`src/rtl/press_classifier_if.sv`:
```
// Handshake bundle between the debouncer side (master) and press_classifier (slave):
// debounced rise/fall pulses in, classified events and last press duration out.
interface press_classifier_if #(
  parameter int DUR_WIDTH = 12
);
  logic                 press_rise;
  logic                 press_fall;
  logic                 pressed;
  logic                 short_press;
  logic                 long_press;
  logic                 repeat_press;
  logic                 double_press;
  logic [DUR_WIDTH-1:0] last_dur;

  modport master (
    output press_rise, press_fall,
    input  pressed, short_press, long_press, repeat_press, double_press, last_dur
  );

  modport slave (
    input  press_rise, press_fall,
    output pressed, short_press, long_press, repeat_press, double_press, last_dur
  );
endinterface

```
`src/rtl/press_classifier.sv`:
```
// Classifies debounced presses into short / long / auto-repeat events and reports the last
// press duration in prescaled ticks. Double-click detection: PRESS_CLASSIFIER_DOUBLE_CLICK_EN.
module press_classifier #(
  parameter int                   CNT_WIDTH    = 17,
  parameter logic [CNT_WIDTH-1:0] TICK_DIV     = 17'd100000,
  parameter int                   DUR_WIDTH    = 12,
  parameter logic [DUR_WIDTH-1:0] LONG_TICKS   = 12'd1000,
  parameter logic [DUR_WIDTH-1:0] REPEAT_TICKS = 12'd200,
  parameter logic [DUR_WIDTH-1:0] DOUBLE_TICKS = 12'd300
) (
  input  logic              clk,
  input  logic              rst_n,
  press_classifier_if.slave bus
);

  typedef enum logic [1:0] {
    S_IDLE    = 2'd0,
    S_PRESSED = 2'd1,
    S_LONG    = 2'd2
`ifdef PRESS_CLASSIFIER_DOUBLE_CLICK_EN
    , S_WAIT2 = 2'd3
`endif
  } state_t;

  localparam logic [CNT_WIDTH-1:0] TICK_LAST = TICK_DIV - 1'b1;
  localparam logic [DUR_WIDTH-1:0] DUR_MAX   = '1;

  state_t               r_state;
  state_t               w_state_next;
  logic [CNT_WIDTH-1:0] r_presc;
  logic [DUR_WIDTH-1:0] r_dur;
  logic [DUR_WIDTH-1:0] r_rep;
  logic [DUR_WIDTH-1:0] r_last_dur;
  logic                 r_pressed;
  logic                 r_short;
  logic                 r_long;
  logic                 r_repeat;
  logic                 r_double;

  logic                 w_tick;
  logic                 w_rise;
  logic                 w_fall;
  logic [DUR_WIDTH-1:0] w_dur_inc;
  logic [DUR_WIDTH-1:0] w_dur_now;
  logic [DUR_WIDTH-1:0] w_rep_inc;
  logic                 w_rep_wrap;
  logic                 w_start;
  logic                 w_capture;
  logic                 w_rep_clr;
  logic                 w_short_next;
  logic                 w_long_next;
  logic                 w_repeat_next;
  logic                 w_double_next;

`ifdef PRESS_CLASSIFIER_DOUBLE_CLICK_EN
  logic [DUR_WIDTH-1:0] r_win;
  logic [DUR_WIDTH-1:0] w_win_inc;
  logic                 r_supp;
  logic                 w_win_clr;
  logic                 w_supp_set;
  logic                 w_supp_clr;

  assign w_win_inc = r_win + 1'b1;
`else
  logic w_unused_double;
  assign w_unused_double = ^DOUBLE_TICKS;
`endif

  // A rise and fall arriving together cancel out and are treated as no input.
  assign w_tick     = (r_presc == TICK_LAST);
  assign w_rise     = bus.press_rise & ~bus.press_fall;
  assign w_fall     = bus.press_fall & ~bus.press_rise;
  assign w_dur_inc  = (r_dur == DUR_MAX) ? r_dur : r_dur + 1'b1;
  assign w_dur_now  = w_tick ? w_dur_inc : r_dur;
  assign w_rep_inc  = r_rep + 1'b1;
  assign w_rep_wrap = w_tick && (REPEAT_TICKS != '0) && (w_rep_inc == REPEAT_TICKS);

  always_comb begin
    w_state_next  = r_state;
    w_start       = 1'b0;
    w_capture     = 1'b0;
    w_rep_clr     = 1'b0;
    w_short_next  = 1'b0;
    w_long_next   = 1'b0;
    w_repeat_next = 1'b0;
    w_double_next = 1'b0;
`ifdef PRESS_CLASSIFIER_DOUBLE_CLICK_EN
    w_win_clr     = 1'b0;
    w_supp_set    = 1'b0;
    w_supp_clr    = 1'b0;
`endif
    case (r_state)
      S_IDLE: begin
        if (w_rise) begin
          w_state_next = S_PRESSED;
          w_start      = 1'b1;
`ifdef PRESS_CLASSIFIER_DOUBLE_CLICK_EN
          w_supp_clr   = 1'b1;
`endif
        end
      end
      S_PRESSED: begin
        // Release wins over a long transition landing on the same tick.
        if (w_fall) begin
          w_capture = 1'b1;
`ifdef PRESS_CLASSIFIER_DOUBLE_CLICK_EN
          if (r_supp) begin
            w_state_next = S_IDLE;
          end else begin
            w_state_next = S_WAIT2;
            w_win_clr    = 1'b1;
          end
`else
          w_state_next = S_IDLE;
          w_short_next = 1'b1;
`endif
        end else if (w_tick && (w_dur_inc == LONG_TICKS)) begin
          w_state_next = S_LONG;
          w_long_next  = 1'b1;
          w_rep_clr    = 1'b1;
        end
      end
      S_LONG: begin
        if (w_fall) begin
          w_capture    = 1'b1;
          w_state_next = S_IDLE;
        end else if (w_rep_wrap) begin
          w_repeat_next = 1'b1;
        end
      end
`ifdef PRESS_CLASSIFIER_DOUBLE_CLICK_EN
      S_WAIT2: begin
        // A second press on the expiry tick still counts as a double click.
        if (w_rise) begin
          w_state_next  = S_PRESSED;
          w_start       = 1'b1;
          w_double_next = 1'b1;
          w_supp_set    = 1'b1;
        end else if (w_tick && (w_win_inc == DOUBLE_TICKS)) begin
          w_state_next = S_IDLE;
          w_short_next = 1'b1;
        end
      end
`endif
      default: begin
        w_state_next = S_IDLE;
      end
    endcase
  end

  always_ff @(posedge clk or negedge rst_n) begin
    if (!rst_n) begin
      r_state <= S_IDLE;
    end else begin
      r_state <= w_state_next;
    end
  end

  always_ff @(posedge clk or negedge rst_n) begin
    if (!rst_n) begin
      r_presc    <= '0;
      r_dur      <= '0;
      r_rep      <= '0;
      r_last_dur <= '0;
      r_pressed  <= 1'b0;
      r_short    <= 1'b0;
      r_long     <= 1'b0;
      r_repeat   <= 1'b0;
      r_double   <= 1'b0;
    end else begin
      // Prescaler restarts with each press so durations are quantised from press start.
      if (w_start || w_tick) begin
        r_presc <= '0;
      end else begin
        r_presc <= r_presc + 1'b1;
      end

      if (w_start) begin
        r_dur <= '0;
      end else if (w_tick && ((r_state == S_PRESSED) || (r_state == S_LONG))) begin
        r_dur <= w_dur_inc;
      end

      if (w_rep_clr) begin
        r_rep <= '0;
      end else if ((r_state == S_LONG) && w_tick) begin
        r_rep <= w_rep_wrap ? '0 : w_rep_inc;
      end

      // Captured duration includes a tick that coincides with the release cycle.
      if (w_capture) begin
        r_last_dur <= w_dur_now;
      end

      r_pressed <= (w_state_next == S_PRESSED) || (w_state_next == S_LONG);
      r_short   <= w_short_next;
      r_long    <= w_long_next;
      r_repeat  <= w_repeat_next;
      r_double  <= w_double_next;
    end
  end

`ifdef PRESS_CLASSIFIER_DOUBLE_CLICK_EN
  always_ff @(posedge clk or negedge rst_n) begin
    if (!rst_n) begin
      r_win  <= '0;
      r_supp <= 1'b0;
    end else begin
      if (w_win_clr) begin
        r_win <= '0;
      end else if ((r_state == S_WAIT2) && w_tick) begin
        r_win <= w_win_inc;
      end

      if (w_supp_set) begin
        r_supp <= 1'b1;
      end else if (w_supp_clr) begin
        r_supp <= 1'b0;
      end
    end
  end
`endif

  assign bus.pressed      = r_pressed;
  assign bus.short_press  = r_short;
  assign bus.long_press   = r_long;
  assign bus.repeat_press = r_repeat;
  assign bus.double_press = r_double;
  assign bus.last_dur     = r_last_dur;

endmodule

```
`src/flat_wrapper.sv`:
```
// flat-port wrapper written by rule: the top's interface ports become plain ports
module press_classifier_flat 
#(
  parameter int                   CNT_WIDTH    = 17,
  parameter logic [CNT_WIDTH-1:0] TICK_DIV     = 17'd100000,
  parameter int                   DUR_WIDTH    = 12,
  parameter logic [DUR_WIDTH-1:0] LONG_TICKS   = 12'd1000,
  parameter logic [DUR_WIDTH-1:0] REPEAT_TICKS = 12'd200,
  parameter logic [DUR_WIDTH-1:0] DOUBLE_TICKS = 12'd300
)
  (clk, rst_n, bus_press_rise, bus_press_fall, bus_pressed, bus_short_press, bus_long_press, bus_repeat_press, bus_double_press, bus_last_dur);
  press_classifier_if #(.DUR_WIDTH(DUR_WIDTH)) bus_i ();
  input  logic clk;
  input  logic rst_n;
  input wire logic [$bits(bus_i.press_rise)-1:0] bus_press_rise;
  input wire logic [$bits(bus_i.press_fall)-1:0] bus_press_fall;
  output wire logic [$bits(bus_i.pressed)-1:0] bus_pressed;
  output wire logic [$bits(bus_i.short_press)-1:0] bus_short_press;
  output wire logic [$bits(bus_i.long_press)-1:0] bus_long_press;
  output wire logic [$bits(bus_i.repeat_press)-1:0] bus_repeat_press;
  output wire logic [$bits(bus_i.double_press)-1:0] bus_double_press;
  output wire logic [$bits(bus_i.last_dur)-1:0] bus_last_dur;
  assign bus_i.press_rise = bus_press_rise;
  assign bus_i.press_fall = bus_press_fall;
  assign bus_pressed = bus_i.pressed;
  assign bus_short_press = bus_i.short_press;
  assign bus_long_press = bus_i.long_press;
  assign bus_repeat_press = bus_i.repeat_press;
  assign bus_double_press = bus_i.double_press;
  assign bus_last_dur = bus_i.last_dur;
  press_classifier #(.CNT_WIDTH(CNT_WIDTH), .TICK_DIV(TICK_DIV), .DUR_WIDTH(DUR_WIDTH), .LONG_TICKS(LONG_TICKS), .REPEAT_TICKS(REPEAT_TICKS), .DOUBLE_TICKS(DOUBLE_TICKS)) u_core (.clk(clk), .rst_n(rst_n), .bus(bus_i));
endmodule
```
`config.mk`:
```
export PLATFORM = asap7
export DESIGN_NAME = press_classifier_flat
export DESIGN_NICKNAME = d
export VERILOG_FILES = /design/src/rtl/press_classifier_if.sv /design/src/rtl/press_classifier.sv /design/src/flat_wrapper.sv
export SDC_FILE = /design/constraint.sdc
export NUM_CORES = 1
export LEC_CHECK = 0
export BUFFER_PORTS_ARGS = -buffer_cell BUFx2_ASAP7_75t_R
export CAP_MARGIN = 20
export CELL_PAD_IN_SITES_DETAIL_PLACEMENT = 1
export CELL_PAD_IN_SITES_GLOBAL_PLACEMENT = 1
export CORE_MARGIN = 1
export CORE_UTILIZATION = 43
export CORNER = TC
export CTS_CLUSTER_SIZE = 10
export DETAILED_ROUTE_END_ITERATION = 16
export PLACE_DENSITY = 0.78
export RECOVER_POWER = 50
export SYNTH_ARGS = -nofsm -noshare
export SYNTH_HDL_FRONTEND = slang
export SYNTH_SLANG_ARGS = --single-unit
```
`constraint.sdc`:
```
# times in ps, capacitances in fF
create_clock -name clk -period 350 [get_ports clk]
set_input_delay 52.5 -clock clk [delete_from_list [all_inputs] [get_ports clk]]
set_output_delay 52.5 -clock clk [all_outputs]
set_load 5 [all_outputs]
```
## Word-level counts from Yosys, hierarchy flattened

Cells that the tools add are included.

| word-level totals | value |
|---|---|
| bits in registers | 59 |
| bits in latches | 0 |
| bits in writable memories | 0 |
| bits in read-only memories | 0 |
| input bits | 4 |
| output and inout port bits | 17 |
| logic and storage cells | 59 |
| memories | 0 |

| operators by class | value |
|---|---|
| add/sub/neg operators | 3 |
| multipliers | 0 |
| divide/modulo/power cells | 0 |
| $lt $le $gt $ge | 0 |
| eq/ne operators | 8 |
| shift operators | 0 |
| mux-type cells | 24 |
| bitwise gates (word level) | 4 |
| reduce and logical (&&, ||, !) cells | 11 |

Operators with widths:

| cell | number |
|---|---|
| $mux 12 | 7 |
| $add 12x1->12 const B | 2 |
| $add 17x1->17 const B | 1 |
| $eq 17x17->1 const B | 1 |
| $mux 17 | 1 |
| $eq 12x10->1 const B | 1 |
| $eq 12x12->1 const B | 1 |
| $eq 12x8->1 const B | 1 |
| $mux 1 | 11 |
| $mux 2 | 4 |
| $pmux 2 s3 | 1 |
| $eq 2x1->1 const B | 2 |
| $eq 2x2->1 const B | 2 |
| $logic_and 1x1->1 | 4 |
| $reduce_bool 2->1 | 2 |
| $logic_or 1x1->1 | 3 |
| $and 1x1->1 | 2 |
| $logic_not 2->1 | 1 |
| $not 1->1 | 2 |
| $reduce_or 2->1 | 1 |

## Longest topological paths before layout

Gate-level depths: netlist of the first run.

| depth | value |
|---|---|
| depth after elaboration | 9 |
| gate-level depth with buffers | 10 |

## Worst setup path after synthesis of the first run

OpenSTA, ideal clock, no wires.

| timing path | value |
|---|---|
| path type | reg2reg |
| start point | reg u_core.r_presc[0] |
| end point | reg u_core.r_presc[16] |
| library setup time | 18.8 ps |
| arrival | 366.1 ps |
| data required time | 331.2 ps |
| slack | -34.9 ps |
| stages on the path, launching flop included | 8 |
| period minus slack after synthesis | 384.9 ps |
| cell sequence | DFFASRHQNx1 > OR5x1 > OR5x1 > OR4x1 > OR3x1 > OR3x1 > XNOR2x1 > AND2x2 |

| between the ends | value |
|---|---|
| cells in the longest elaborated chain, start to end | 3 |

Ends and longest elaborated chain:

| what | RTL line | text |
|---|---|---|
| start: declaration | press_classifier.sv:30 | `logic [CNT_WIDTH-1:0] r_presc;` |
| start signal: assignment | press_classifier.sv:175 | `r_presc <= r_presc + 1'b1;` |
| branches (longest 2 deep; another with $add 17x1->17) | - |  |
| $mux 17 * | press_classifier.sv:172 | `if (w_start \|\| w_tick) begin` |

Mark *: on every way between the ends.
A chain may end at the register's enable or synchronous reset.

## Worst setup path after layout of the first run

| timing path | value |
|---|---|
| start point | reg u_core.r_presc[3] |
| end point | reg u_core.r_presc[14] |

The elaborated chain is that of the path after synthesis.

==> results.md, run 1 <==
* DRC at 0
* Required time reported for the critical path endpoint at roughly 400 ps
* Fraction of the cycle the final worst path needs at 98.6%
* Via count of the first global-routing pass at roughly 3,400
* Count of antenna diodes in the layout at 0
* Worst-path fanout max at 4
* Mapped Area at 48.3 sq um
* GPL Wtd Cong at 0.569
* Pre-Repair DR Iteration Count at 4
* TritonCTS buffer count at 9
* Number of placed instances, taps included at 512
* Worst setup path category: flop to flop
* GRT Util Overall at around 7.5%
* Number of stages on the worst hold path at 3
* Root Driver: BUFx2
* Switching portion of total power at 36.1%
* Count of pins on the block boundary at 21
* Worst vdd ir at between 3 and 4 mV
* Post-Synthesis Mean Instance Area at 0.142 sq um
* Per-cell via count in the routed design at roughly 6.5
* Total clock sinks at slightly below 60
* Worst slew margin relative to its limit at 17.0%
* Clock network fraction of design power at 36.1%
* Die Y at between 10 and 15 microns
* PortBufs at 19
* Fraction of the yosys area taken by sequential cells at 46.3%
* Peak Freq at just under 3 GHz
* Post-Layout Inst Area at 58.8 sq um
* Post-detail-place hpwl at roughly 700 microns
* Number of non-filler instances in the completed layout at around 540
* Number of DRC markers after the initial detailed-route iteration at between 70 and 80
* Flip-flop and latch count after synthesis at 59
* CP arrival at approximately 390 ps
* DIE AREA at 159 sq um
* Area overhead of the layout relative to synthesis at 21.9%
* Hold Crit Class: primary input to flop
* Post-Synthesis Cells at 341
* Total congestion overflow after global routing at 0
* Final-layout fill cell count at roughly 790
* Number of hold violations in the final report at 0
* Largest net degree at the start of global routing at 60
* Layout net count at 459
* Overall power after layout at between 400 and 500 uW
* Worst Hold Margin at approximately 26 ps
* Sort of element at the end of the critical path: flop
* Number of distinct library cells after synthesis at 29
* Final max-slew violation count at 0
* Fraction of layout cells with a size suffix above 1 at roughly a third
* Source-to-sink clock delay at the later pin of the worst-skew pair at around 63 ps
* Clock tree buffer depth at 2
* Comb power frac at about a quarter
* Via total after detailed routing at about 3,500
* H-Tree Depth at 3
* Setup skew after layout at approximately 6.1 ps
* Final-report setup violation count at 0
* Placed Instance Area at 56.5 sq um
* Total core area at approximately 110 sq um
* Setup repair after global routing missed its margin: yes
* R2R cell count at 7
* Starting utilization of the core area at ~45%
* Count of nets left with antenna violations after detail routing at 0
* DIE WIDTH at about 13 microns
* Clock slew seen by the registers of the worst setup and hold paths at approximately 33 ps
* Static leakage at between 0.04 and 0.05 uW
* Startpoint class of the critical path: flop
* Reported max-cap violation count at 0
* CTS tree: done
* Power dissipated by switching net loads at approximately 150 uW
* Final critical path time including I/O delays and setup at ~350 ps
* Cell internal pwr at 259 uW
* P per Cell Area at slightly below 7000 nW/um^2
* Sequential share of power at about 40%
* Transition time of the tightest slew-check pin at around 270 ps
* Per-cell routed wire length at 1.77 microns
* Routed Wire Length at between 900 and 1000 microns
* Run status: completed
* Wire length of the first global-routing pass at about 1600 microns
* Yosys warning count at 1
* Total number of placement rows at 38
layer usage:
layer | track usage, % | wire, microns | vias to the layer above | part of all wire (%)
M1 | - | - | 1340 | -
M6 | 0 | 0 | 0 | 0
M5 | 2.37 | 20 | 0 | 2.1
M2 | 18.6 | 407 | 2008 | 43
M4 | 1.50 | 55 | 18 | 5.8
M3 | 14.5 | 463 | 123 | 49
M7 | 0 | 0 | - | 0
flip-flops by register name (all words and copies together) (netlist names):
name                     count
u_core.r_presc              17
u_core.bus.last_dur         12
u_core.r_dur                12
u_core.r_rep                12
u_core.r_state               2
u_core.bus.long_press        1
u_core.bus.pressed           1
u_core.bus.repeat_press      1
u_core.bus.short_press       1
cells by family (layout without fill, tap and decap cells):
| kind of cell | count (synthesis) | in the layout | synth area share (%) |
|---|---|---|---|
| simple gates | 145 | 145 | 27.2 |
| compound gates | 73 | 73 | 16.6 |
| flops | 59 | 59 | 46.3 |
| buf+inv | 50 | 111 | 5.68 |
| xor+xnor | 12 | 12 | 4.02 |
| other cells | 2 | 60 | 0.181 |
worst max-delay path, cell delays in order (launching register included):
cell,delay [ps]
DFFASRHQNx1,70
OR5x1,55
OR5x1,55
OR4x1,42
OR3x1,33
BUFx3,23
XOR2x2,32
AND2x2,19
Yosys cell counts:
cell / count / area share [%]
TIELOx1: 1 / 0.091
BUFx3: 2 / 0.36
XNOR2x1: 1 / 0.36
DFFASRHQNx1: 59 / 46
AND5x1: 2 / 0.48
AND4x1: 7 / 1.5
NAND2x1: 28 / 5.1
AND2x2: 16 / 2.9
OAI21x1: 19 / 4.6
NOR2x1: 13 / 2.4
XNOR2x2: 3 / 1.0
OR3x1: 23 / 4.2
OR4x1: 12 / 2.5
AND3x1: 28 / 5.1
OA211x2: 14 / 3.4
AOI211x1: 1 / 0.36
AOI22x1: 1 / 0.30
TIEHIx1: 1 / 0.091
AO21x1: 18 / 3.3
OR5x1: 4 / 0.97
AOI21x1: 7 / 1.7
AO32x1: 1 / 0.24
OR2x2: 12 / 2.2
XOR2x2: 8 / 2.7
OAI22x1: 2 / 0.60
BUFx2: 15 / 2.3
INVx1: 32 / 2.9
INVx3: 1 / 0.15
OA21x2: 10 / 2.1
layout make-up:
cell class	count	area [sq um]	area share (%)
Clock buffer	12	1.27	2.16
Sequential cell	59	22.4	38.0
Inverter	33	1.47	2.50
Multi-Input combinational cell	230	23.3	39.6
Timing Repair Buffer	62	5.23	8.89
Clock inverter	4	0.350	0.595
Tie cell	60	2.62	4.46
Tap cell	76	2.22	3.77
timing repair:
action / in CTS / in global routing
hold buffers: 0 / 1
hold endpoints to repair: 0 / 2
gates resized for setup: 1 / 2
setup endpoints to repair: 3 / 10
pin swaps: 0 / 3
setup buffers: 2 / 5
power by group through the flow:
stage / clock network, uW / registers (uW) / logic [uW]
3_5_place_dp: 0 / 168 / 90.9
4_1_cts: 148 / 162 / 97.0
3_3_place_gp: 0 / 167 / 89.6
2_1_floorplan: 0 / 169 / 61.6
6_report: 146 / 162 / 97.6
5_1_grt: 155 / 163 / 103
through the flow:
stage,utilization [%],setup TNS (ps),setup WS (ps)
after floorplan,-,-50.4,-19.7
after global placement,52.3,0,8.84
after detailed placement,52.3,0,2.27
after CTS,54.0,0,2.25
after global routing,54.5,-9.17,-3.56
final,54.5,0,4.98
placed cells by master (no fill, tap or decap):
| cell type | count |
|---|---|
| OA21x2 | 10 |
| AND5x1 | 1 |
| AND4x2 | 1 |
| NAND2x2 | 1 |
| AOI211x1 | 1 |
| NOR2x1 | 13 |
| BUFx10 | 3 |
| BUFx2 | 30 |
| OR4x1 | 12 |
| OAI21x1 | 19 |
| INVx5 | 1 |
| AOI22x1 | 1 |
| OR3x1 | 23 |
| XNOR2x2 | 3 |
| AO32x1 | 1 |
| NAND2x1 | 27 |
| BUFx3 | 39 |
| INVx3 | 2 |
| TIEHIx1 | 59 |
| BUFx6f | 2 |
| OR2x2 | 12 |
| OA211x2 | 14 |
| AND4x1 | 6 |
| TIELOx1 | 1 |
| INVx1 | 32 |
| OAI22x1 | 2 |
| AOI21x1 | 7 |
| XOR2x2 | 8 |
| INVx4 | 2 |
| AND2x2 | 16 |
| AND5x2 | 1 |
| DFFASRHQNx1 | 59 |
| AND3x1 | 28 |
| AO21x1 | 18 |
| OR5x1 | 4 |
| XNOR2x1 | 1 |
path summary, 6_finish.rpt:
path | start | slack, ps | endpoint
hold / removal | bus_press_fall | 26 | u_core.bus.short_press
max in group asynchronous | rst_n | 223 | u_core.bus.last_dur[7]
setup reg to reg | u_core.r_presc[3] | 5 | u_core.r_presc[14]
min in group asynchronous | rst_n | 65 | u_core.r_presc[13]
setup / recovery | u_core.r_presc[3] | 5 | u_core.r_presc[14]
hold reg to reg | u_core.bus.last_dur[7] | 56 | u_core.bus.last_dur[7]
Note: power is estimated with default switching activity, not from simulation.
==> run 2: changes to the inputs <==
--- a/config.mk
+++ b/config.mk
@@ -5,6 +5,7 @@
 export SDC_FILE = /design/constraint.sdc
 export NUM_CORES = 1
 export LEC_CHECK = 0
+export ABC_AREA = 1
 export BUFFER_PORTS_ARGS = -buffer_cell BUFx2_ASAP7_75t_R
 export CAP_MARGIN = 20
 export CELL_PAD_IN_SITES_DETAIL_PLACEMENT = 1
@@ -14,7 +15,7 @@
 export CORNER = TC
 export CTS_CLUSTER_SIZE = 10
 export DETAILED_ROUTE_END_ITERATION = 16
-export PLACE_DENSITY = 0.78
+export PLACE_DENSITY_LB_ADDON = 0.1
 export RECOVER_POWER = 50
 export SYNTH_ARGS = -nofsm -noshare
 export SYNTH_HDL_FRONTEND = slang
==> results.md, run 2 <==
* Run status: completed
* Max reg flops at 17 (unchanged)
* Via count of the first global-routing pass at 3,900 (+16%)
* Starting utilization of the core area at 44.0% (-0.68 points)
* TritonCTS buffer count at 9 (unchanged)
* Number of distinct library cells after synthesis at 33 (+14%)
* Peak Freq at 2.93 GHz (+1.1%)
* Commonest cells after routing, fill and taps aside: INVx1 (82), DFFASRHQNx1 (59), TIEHIx1 (59), NOR2x1 (54), NAND2x1 (50)
* Fraction of layout cells with a size suffix above 1 at 25.0% (-6.5 points)
* P per Cell Area at 6200 nW/um^2 (-10%)
* Final critical path time including I/O delays and setup at 341 ps (-3.85 ps)
* Power dissipated by switching net loads at 140 uW (-4.8%)
* CP arrival at 386 ps (-6 ps)
* Count of nets left with antenna violations after detail routing at 0 (unchanged)
* Count of pins on the block boundary at 21 (unchanged)
* R2R cell count at 13 (+6)
* Total number of placement rows at 42 (+11%)
* CTS tree: done
* Per-cell via count in the routed design at 6.19 (-5.0%)
* Post-detail-place hpwl at 906 microns (+29%)
* Wire length of the first global-routing pass at 1900 microns (+20%)
* Flip-flop and latch count after synthesis at 59 (unchanged)
* Primary flip-flop cell chosen by synthesis mapping: DFFASRHQNx1
* H-Tree Depth at 3 (unchanged)
* Final-report setup violation count at 0 (unchanged)
* Static leakage at 0.0546 uW (+13%)
* Post-Synthesis Cells at 442 (+30%)
* DIE AREA at 184 sq um (+16%)
* Worst Setup SP: u_core.r_dur[4]
* Total clock sinks at 59 (unchanged)
* Transition time of the tightest slew-check pin at 165 ps (-100 ps)
* Commonest non-fill, non-tap cell in the layout: INVx1
* Setup skew after layout at 3.73 ps (-2.36 ps)
* Worst vdd ir at 2.37 mV (-21%)
* Die Y at 13.6 microns (+7.6%)
* Cell type with the largest total area after synthesis: DFFASRHQNx1
* Post-Layout Inst Area at 68.4 sq um (+16%)
* Proportion of register bits with asynchronous set or reset after synthesis at 100% (unchanged)
* Most instantiated library cell after synthesis: INVx1
* Clock network fraction of design power at 39.4% (+3.3 points)
* Sort of element at the end of the critical path: flop
* DIE WIDTH at 13.6 microns (+7.6%)
* Most frequent cells after synthesis: INVx1 (83), DFFASRHQNx1 (59), NOR2x1 (56)
* M2 Routed Length at 498 microns (+22%)
* Hold Crit Class: primary input to asynchronous set/reset pin
* Top-area cell type share of the netlist area at 39.0% (-7.4 points)
* GRT Util Overall at 8.33% (+0.79 points)
* Layout net count at 562 (+22%)
* Total congestion overflow after global routing at 0 (unchanged)
* Setup slack on the worst flop-to-flop path at 9 ps (+4 ps)
* Largest net degree at the start of global routing at 38 (-37%)
* Switching portion of total power at 32.9% (-3.2 points)
* DRC at 0 (unchanged)
* Pre-CTS WS at 0.426 ps (-1.84 ps)
* Final max-slew violation count at 0 (unchanged)
* Pre-Repair DR Iteration Count at 2 (-2)
* End of the worst register-to-register path: u_core.bus.pressed
* Cell internal pwr at 284 uW (+9.7%)
* Required time reported for the critical path endpoint at 395 ps (-2 ps)
* Post-Synthesis Mean Instance Area at 0.130 sq um (-8.3%)
* Routed Wire Length at 1180 microns (+24%)
* Via total after detailed routing at 4,003 (+15%)
* Worst slew margin relative to its limit at 48.3% (+31 points)
* Mapped Area at 57.4 sq um (+19%)
* Setup repair after global routing missed its margin: yes
* Startpoint class of the critical path: flop
* Largest register by flop count: u_core.r_presc
* Root Driver: BUFx4
* GPL Wtd Cong at 0.545 (-4.3%)
* Number of DRC markers after the initial detailed-route iteration at 45 (-43%)
* Placed Instance Area at 65.1 sq um (+15%)
* Count of antenna diodes in the layout at 0 (unchanged)
* Number of hold violations in the final report at 0 (unchanged)
* Worst setup path category: flop to flop
* Fraction of the cycle the final worst path needs at 97.5% (-1.1 points)
* Fraction of the yosys area taken by sequential cells at 39.0% (-7.4 points)
* Total core area at 130 sq um (+21%)
* Clock slew seen by the registers of the worst setup and hold paths at 19 ps (-14 ps)
* Comb power frac at 21.7% (-2.3 points)
* Routed length on M4 at 62 microns (+13%)
* Top routing layer used: M5
* Final WS setup at 8.84 ps (+3.85 ps)
* Per-cell routed wire length at 1.82 microns (+2.9%)
* Worst-path fanout max at 4 (unchanged)
* Reg-to-Reg Start: u_core.r_dur[4]
* Source-to-sink clock delay at the later pin of the worst-skew pair at 62 ps (about the same)
* Clock tree buffer depth at 2 (unchanged)
* Area overhead of the layout relative to synthesis at 19.3%
* Yosys warning count at 1 (unchanged)
* Reported max-cap violation count at 0 (unchanged)
* Routed length on M3 at 586 microns (+27%)
* PortBufs at 19 (unchanged)
* Top area cells in the synthesized netlist: DFFASRHQNx1 (39%), NOR2x1 (8.5%), NAND2x1 (7.6%)
* Sequential share of power at 39.0% (-0.9 points)
run 2: changes by cell type after synthesis, sizes merged, moves of 11 or more:
cell   change
NAND2     +25
INV       +51
OA211     -13
AO21      +12
OR2       -11
OR4       -11
NAND3     +13
NOR2      +49
OR3       -19
run 2: power groups by stage:
stage	clock network (uW)	registers (uW)	logic (uW)
final	167	165	91.9
after detailed placement	0	169	90.7
after global routing	176	167	97.4
after global placement	0	169	89.9
after CTS	171	166	91.0
after floorplan	0	168	70.9
run 2: what timing repair did:
| item | in CTS | in global routing |
|---|---|---|
| pin swaps | 1 | 12 |
| setup buffers | 2 | 11 |
| endpoints found under the setup margin | 3 | 12 |
| hold buffers | 0 | 0 |
| resized for setup | 1 | 4 |
run 2: cell type report:
cell class / count / area [sq um]
timing repair buffer: 58 / 4.99
tie: 60 / 2.62
clock buffer: 16 / 1.90
inverter: 84 / 3.70
multi-input combinational: 286 / 30.4
fill: 971 / 62.0
tap: 84 / 2.45
sequential: 59 / 22.4
run 2: routing by layer:
layer	GRT usage (%)	up-vias
M2	19.2	2282
M5	3.00	0
M1	-	1562
M6	0	0
M3	16.8	133
M7	0	-
M4	1.68	26
run 2: cell families (layout without fill, tap and decap cells):
group / after synthesis / in the layout / synth area share [%]
simple gates: 184 / 184 / 32.2
buf+inv: 95 / 158 / 8.28
compound gates: 91 / 91 / 17.3
flops: 59 / 59 / 39.0
xor+xnor: 11 / 11 / 3.07
other cells: 2 / 60 / 0.152
run 2: metrics by stage:
step | TNS (ps) | std cells | utilization [%] | total power (uW) | hold slack, ps
2_1_floorplan | -91.4 | 500 | - | 239 | 31.3
4_1_cts | 0 | 636 | 51.6 | 427 | 18.8
6_report | 0 | 647 | 52.5 | 424 | 18.4
3_5_place_dp | 0 | 618 | 49.9 | 260 | 57.0
3_3_place_gp | 0 | 618 | 49.9 | 259 | 56.2
5_1_grt | -11.6 | 647 | 52.5 | 440 | 18.3
run 2: how the worst max path moves through the flow:
stage                     cells after the start            endpoint
after floorplan                              11     u_core.r_rep[1]
after global placement                       12  u_core.bus.pressed
after detailed placement                     12  u_core.bus.pressed
after CTS                                    13  u_core.bus.pressed
after global routing                         13  u_core.bus.pressed
final                                        13  u_core.bus.pressed
run 2: worst max-delay path, cell delays in order (launching register included):
cell and delay [ps]:
DFFASRHQNx1 69, NOR2x2 20, BUFx4f 24, AND2x2 24, NAND2x1 18, NOR2x1 21
NOR3x1 22, NAND2x1 19, NOR2x2 18, INVx1 12, NOR2x1 18, NAND2x1 16
AND2x2 30, NAND2x2 11
